**src/rtl/pc_fetch_unit.sv**
```systemverilog
// -----------------------------------------------------------------------------
// pc_fetch_unit
//
// Program-counter unit for the pipelined MIPS core. Owns the F-stage PC
// register and picks the next fetch address from sequential fetch, a D-stage
// branch/jump/jr decision (one architectural delay slot), a stall hold, or a
// flush redirect (exception entry, eret).
//
// Optional build macro: PC_RANGE_CHECK_EN
//   When defined, every non-reset, non-flush, non-stall update checks the
//   candidate PC for misalignment and for lying outside [IMEM_BASE,IMEM_LIMIT].
//   A faulty candidate is replaced by EXC_VEC, and pc_exc is raised for one
//   cycle. When undefined, pc_exc is tied low and the window is not checked.
//
// Ports:
//   clk       in   clock, rising-edge active
//   reset     in   synchronous active-high reset (overrides flush and stall)
//   stall     in   hold F_pc
//   flush     in   redirect F_pc to flush_pc (wins over stall)
//   flush_pc  in   redirect target
//   npc_sel   in   0=PC4 1=BRANCH 2=JUMP 3=JR, 4..7 reserved (act as PC4)
//   cmp_op    in   0 EQ 1 NE 2 LEZ 3 GTZ 4 LTZ 5 GEZ, 6..7 never taken
//   D_pc      in   PC of the D-stage instruction
//   imm26     in   instr[25:0] of the D-stage instruction
//   rs_val    in   forwarded rs value
//   rt_val    in   forwarded rt value
//   F_pc      out  registered fetch PC
//   D_pc8     out  link address D_pc+8
//   br_taken  out  D-stage control transfer taken this cycle
//   sel_err   out  reserved npc_sel seen this cycle
//   pc_exc    out  registered fetch-address fault flag
// -----------------------------------------------------------------------------
module pc_fetch_unit #(
  parameter logic [31:0] RESET_PC   = 32'h0000_3000,
  parameter logic [31:0] IMEM_BASE  = 32'h0000_3000,
  parameter logic [31:0] IMEM_LIMIT = 32'h0000_6FFC,
  parameter logic [31:0] EXC_VEC    = 32'h0000_4180
) (
  input  logic        clk,
  input  logic        reset,
  input  logic        stall,
  input  logic        flush,
  input  logic [31:0] flush_pc,
  input  logic [2:0]  npc_sel,
  input  logic [2:0]  cmp_op,
  input  logic [31:0] D_pc,
  input  logic [25:0] imm26,
  input  logic [31:0] rs_val,
  input  logic [31:0] rt_val,
  output logic [31:0] F_pc,
  output logic [31:0] D_pc8,
  output logic        br_taken,
  output logic        sel_err,
  output logic        pc_exc
);

  typedef enum logic [2:0] {
    SEL_PC4    = 3'd0,
    SEL_BRANCH = 3'd1,
    SEL_JUMP   = 3'd2,
    SEL_JR     = 3'd3
  } npc_sel_e;

  typedef enum logic [2:0] {
    CMP_EQ  = 3'd0,
    CMP_NE  = 3'd1,
    CMP_LEZ = 3'd2,
    CMP_GTZ = 3'd3,
    CMP_LTZ = 3'd4,
    CMP_GEZ = 3'd5
  } cmp_op_e;

  // Fetch-window parameters must describe a sane, aligned window even when
  // the range check is compiled out, so a bad instantiation is caught early.
  if ((IMEM_BASE > IMEM_LIMIT) || (EXC_VEC[1:0] != 2'b00)) begin : g_param_check
    $error("pc_fetch_unit: inconsistent fetch window parameters");
  end

  // Branch condition; rt only participates in EQ/NE, zero compares are signed.
  function automatic logic branch_cond(
    input logic [2:0]         op,
    input logic signed [31:0] rs,
    input logic signed [31:0] rt
  );
    logic taken;
    taken = 1'b0;
    case (op)
      CMP_EQ:  taken = (rs == rt);
      CMP_NE:  taken = (rs != rt);
      CMP_LEZ: taken = (rs <= 32'sd0);
      CMP_GTZ: taken = (rs >  32'sd0);
      CMP_LTZ: taken = (rs <  32'sd0);
      CMP_GEZ: taken = (rs >= 32'sd0);
      default: taken = 1'b0;
    endcase
    return taken;
  endfunction

  logic signed [31:0] rs_s;
  logic signed [31:0] rt_s;
  logic signed [31:0] br_off;
  logic [31:0]        br_target;
  logic [31:0]        j_target;
  logic [31:0]        xfer_target;
  logic [31:0]        seq_pc;
  logic [31:0]        cand_pc;
  logic [31:0]        upd_pc;

  assign rs_s = rs_val;
  assign rt_s = rt_val;

  // Decode stage: resolve the D-stage transfer and its target.
  always_comb begin
    br_taken    = 1'b0;
    sel_err     = 1'b0;
    xfer_target = 32'h0;
    br_off      = {{14{imm26[15]}}, imm26[15:0], 2'b00};
    br_target   = D_pc + 32'd4 + br_off;
    j_target    = {D_pc[31:28], imm26, 2'b00};
    case (npc_sel)
      SEL_PC4: begin
        br_taken = 1'b0;
      end
      SEL_BRANCH: begin
        br_taken    = branch_cond(cmp_op, rs_s, rt_s);
        xfer_target = br_target;
      end
      SEL_JUMP: begin
        br_taken    = 1'b1;
        xfer_target = j_target;
      end
      SEL_JR: begin
        br_taken    = 1'b1;
        xfer_target = rs_val;
      end
      default: begin
        sel_err = 1'b1;
      end
    endcase
  end

  assign D_pc8   = D_pc + 32'd8;
  assign seq_pc  = F_pc + 32'd4;
  assign cand_pc = br_taken ? xfer_target : seq_pc;

`ifdef PC_RANGE_CHECK_EN
  logic fault;

  assign fault  = (cand_pc[1:0] != 2'b00) || (cand_pc < IMEM_BASE) || (cand_pc > IMEM_LIMIT);
  assign upd_pc = fault ? EXC_VEC : cand_pc;

  // Fault flag is only produced by a normal update; flush, stall and reset
  // all clear it so it lasts exactly one cycle.
  always_ff @(posedge clk) begin
    if (reset) begin
      pc_exc <= 1'b0;
    end else if (flush || stall) begin
      pc_exc <= 1'b0;
    end else begin
      pc_exc <= fault;
    end
  end
`else
  assign upd_pc = cand_pc;
  assign pc_exc = 1'b0;
`endif

  // Fetch stage: PC register. The delay slot is already at F_pc, so a taken
  // transfer simply replaces the sequential F_pc+4; nothing is squashed.
  always_ff @(posedge clk) begin
    if (reset) begin
      F_pc <= RESET_PC;
    end else if (flush) begin
      F_pc <= flush_pc;
    end else if (!stall) begin
      F_pc <= upd_pc;
    end
  end

endmodule

```
**config.mk**
```make
export PLATFORM = asap7
export DESIGN_NAME = pc_fetch_unit
export DESIGN_NICKNAME = d
export VERILOG_FILES = /design/src/rtl/pc_fetch_unit.sv
export SDC_FILE = /design/constraint.sdc
export NUM_CORES = 1
export LEC_CHECK = 0
export BUFFER_PORTS_ARGS = -buffer_cell BUFx4_ASAP7_75t_R
export CORE_UTILIZATION = 30
export CORNER = BC
export CTS_CLUSTER_SIZE = 20
export DETAILED_ROUTE_END_ITERATION = 8
export PLACE_DENSITY = 0.49
export SLEW_MARGIN = 20
export SYNTH_ARGS = -nofsm -noshare
export SYNTH_HDL_FRONTEND = slang
export SYNTH_SLANG_ARGS = --single-unit
```
**constraint.sdc**
```tcl
# times in ps, capacitances in fF
create_clock -name clk -period 457 [get_ports clk]
set_clock_uncertainty 10 [all_clocks]
set_input_delay 68.55 -clock clk [delete_from_list [all_inputs] [get_ports clk]]
set_output_delay 68.55 -clock clk [all_outputs]
set_load 0.5 [all_outputs]
```
Word level (Yosys, flattened, before mapping):

Cells that the tools add are included.

* $add $sub $neg: 4
* magnitude comparators: 4
* equal/unequal tests: 11
* muxes and demuxes: 7
* reductions and logical operators: 4

Operators with widths (number)
* $mux W32: 3
* $pmux W32 S3: 1
* $add A32 B3 Y32 const B: 2
* $add A32 B32 Y32: 1
* $add A32 B4 Y32 const B: 1
* $eq A32 B32 Y1: 1
* $ge A32 B1 Y1 const B: 1
* $gt A32 B1 Y1 const B: 1
* $le A32 B1 Y1 const B: 1
* $lt A32 B1 Y1 const B: 1
* $ne A32 B32 Y1: 1
* $eq A3 B2 Y1 const B: 4
* $eq A3 B1 Y1 const B: 2
* $eq A3 B3 Y1 const B: 2
* $logic_not A3 Y1: 2
* $pmux W1 S6: 1
* $reduce_or A4 Y1: 1
* $ne A2 B1 Y1 const B: 1
* $pmux W1 S2: 1
* $reduce_or A2 Y1: 1
* $mux W1: 1

* register bits after elaboration: 32
* bits of input ports: 164
* output and inout port bits: 67
* word-level logic and storage cells: 31

Logic depth before layout (Yosys ltp):

* depth in word-level cells: 6
* gate-level depth with buffers: 12
* depth with buffers taken out: 11

Least setup slack after synthesis:

OpenSTA, ideal clock, no wires.

* path kind: input-to-output
* start point: input D_pc[6]
* end point: output D_pc8[25]
* data arrival time: 323.2 ps
* setup slack: 55.3 ps
* stages: 11
* path buffers: 1
* cells stage by stage: BUFx2 -> AND5x1 -> AND3x1 -> AND2x2 -> AND3x1 -> AND2x2 -> AND2x2 -> AND3x1 -> AND2x2 -> AND5x1 -> XNOR2x2

* cells in the longest elaborated chain, start to end: 1

Ends and longest elaborated chain
* from (decl): RTL line 46 `input logic [31:0] D_pc,`
* $add A32 B4 Y32: RTL line 142 `assign D_pc8 = D_pc + 32'd8;`
* to (decl): RTL line 51 `output logic [31:0] D_pc8,`

No other way between the ends.

Worst setup path after layout:

* start point: input D_pc[4]
* end point: output D_pc8[25]

The elaborated chain is that of the path after synthesis.

==> impl_metrics.ini <==
[status]
outcome = complete, no violations

[timing]
whs_ps = 33.62
drv_slew = 0
setup_viol = 0
max_slew_margin_pct = 61.09
hold_viol = 0
period_needed_ps = 438.6
fmax_ghz = 2.280
worst_pin_slew_ps = 124.5
finalSetupTns_ps = 0
rsz0062_at_grt = false
fin_crit_sh_pct = 95.98

[clocking]
cts_tree = done
cts_buffer_depth = 2
cts_sinks = 32
htreeDepth = 2
cts_resized = 0
cts.clk_slew.worst_paths_ps = 17
cts_hold_buf = 0
cts_setup_buffers = 0
cts-root-buf = BUFx4
clk_latency_ps = 42
cts_buffers = 5

[worst_setup_path]
cpMostUsedCell = AND2x2
max_stage_delay_ps = 36
cp.buffers_inverters = 2
cp-end-kind = primary output
worstPathRequired_ps = 378
critical_path_class = input pin to primary output
worst_r2r_path_depth = 10
path_cells = BUFx4, AND5x1, AND3x1, AND2x2, AND3x1, AND2x2, AND2x2, AND3x1, AND2x2, AND5x1, XNOR2x2, BUFx4
critical_path_cell_count = 12
worstPathArrival_ps = 360
cp_slowest_cell = AND5x1
worstPathMaxFanout = 8
path_delay_family = simple AND/OR/NAND/NOR gates
worstSetupStartpointType = input pin

[detailed_routing]
vias_per_cell = 7.551
vias = 9847
drc = 0
route.m4.wl_um = 285
drtAntennaViolNets = 0
wl_m3_um = 1599
wl_m2_um = 1545
drtIter0Drc = 173
wl_per_cell_um = 2.801
dr.pass1.iters = 6
wirelength_um = 3653

[hold_path]
hold_path_class = input pin to flop
hold_depth = 3

[placed_design]
io_buffers = 229
gp_congestion = 0.5725
placed_cells = 1296
dpl.hpwl_um = 3071

[finish]
top_regs = F_pc x32
syn2layout_area_growth_pct = 21.40
layout_commonest_cell = BUFx4
final_cell_count_no_fill = 1304
top_register = F_pc
multi_input_area_um2 = 92.44
drive_gt1_share_pct = 50.77
largest_reg_flops = 32
antennaDiodeCount = 0
seqCellArea_um2 = 9.331
layout_common_cells = 234 x BUFx4, 104 x XNOR2x2, 83 x INVx1, 80 x AND2x2
fillers = 1911
fin_nets = 1328

[global_route]
grt_pass1_vias = 9101
overflow = 0
grt_usage_pct = 9.469
grt_max_degree = 43
grt_pass1_wl_um = 5354

[die]
coreArea_um2 = 362.3
die_height_um = 21.21
die_area_um2 = 449.8
start_util_pct = 30.55
rows = 70
die_w_um = 21.21
io_pins = 231

[yosys]
synthFlopType = DFFHQNx1
ys_types = 46
syn_area_um2 = 110.7
syn_inst = 987
syn_nets = 1152
ys_seq_elements = 32
synthArstFlopShare_pct = 0
synth_seq_area_share_pct = 8.430
ys_warn_count = 1
synth_area_per_cell_um2 = 0.1121

[run]
maxCapViolCount = 0

[power]
vdd_drop_max_mv = 1.359
power_density_nw_per_um2 = 4598
leakage_nw = 95.55
## stage by stage
stage	setup WS (ps)	utilization, %	power (mW)	area (µm²)
finish	18.39	37.09	0.6179	134.4
global route	10.69	37.09	0.6407	134.4
CTS	17.72	37.09	0.6214	134.4
detailed placement	18.52	36.87	0.5430	133.6
global placement	20.22	36.87	0.5430	133.6
floorplan	55.26	-	0.4282	110.7
## final timing paths
kind | from | to | slack (ps)
worst max-delay path | D_pc[4] | D_pc8[25] | 18
worst min-delay path | flush_pc[21] | F_pc[21] | 34
worst max register to register | F_pc[5] | F_pc[31] | 109
worst min register to register | F_pc[0] | F_pc[0] | 41
## cell families (layout without fill, tap and decap cells)
kind of cell             after synthesis  in the layout  synth area share [%]
XOR/XNOR                             162            162                 23.49
AO/OA/AOI/OAI                        270            270                 28.06
other                                  1              1               0.03952
flip-flops                            32             32                 8.430
buffers and inverters                150            327                 8.022
AND/OR/NAND/NOR                      363            363                 30.84
adder cells (fa/ha/maj)                9              9                 1.133
## where the power goes
part	internal (mW)	total (mW)	switching, mW
Sequential	0.114	0.124	0.00960
Combinational	0.234	0.414	0.180
Clock	0.0378	0.0798	0.0419
Total	0.387	0.618	0.231
## area by class of cell
| class | instances | area share [%] |
|---|---|---|
| clock buffers | 7 | 0.5533 |
| clock inverters | 1 | 0.05425 |
| inverters | 83 | 2.702 |
| multi-input cells | 804 | 68.79 |
| flip-flops and latches | 32 | 6.944 |
| well taps | 140 | 3.038 |
| tie cells | 1 | 0.03255 |
| repair buffers | 236 | 17.89 |
## worst register-to-register path, delay by kind of cell (launching register included)
kind	cells	stage delay [ps]
simple gates	6	226
flops	1	47
compound gates	3	39
xor+xnor	1	19
## per-layer routing
metal	vias up	share of wire, %	global-route usage (%)
M1	3839	-	-
M2	5339	42	22.40
M3	516	44	17.44
M4	149	7.8	2.745
M5	2	6.0	3.751
M6	2	0	0
M7	-	0.055	0
## synth_stat cells (32+ instances only)
| master | count | share of area [%] |
|---|---|---|
| AO21x1 | 69 | 5.5 |
| INVx1 | 83 | 3.3 |
| XOR2x2 | 57 | 8.3 |
| XNOR2x2 | 104 | 15 |
| AND2x2 | 80 | 6.3 |
| OA21x2 | 45 | 4.1 |
| BUFx2 | 61 | 4.0 |
| AND3x1 | 38 | 3.0 |
| NAND2x1 | 69 | 5.5 |
| OR3x1 | 43 | 3.4 |
| NOR2x1 | 34 | 2.7 |
| DFFHQNx1 | 32 | 8.4 |
Note: power is estimated with default switching activity, not from simulation.
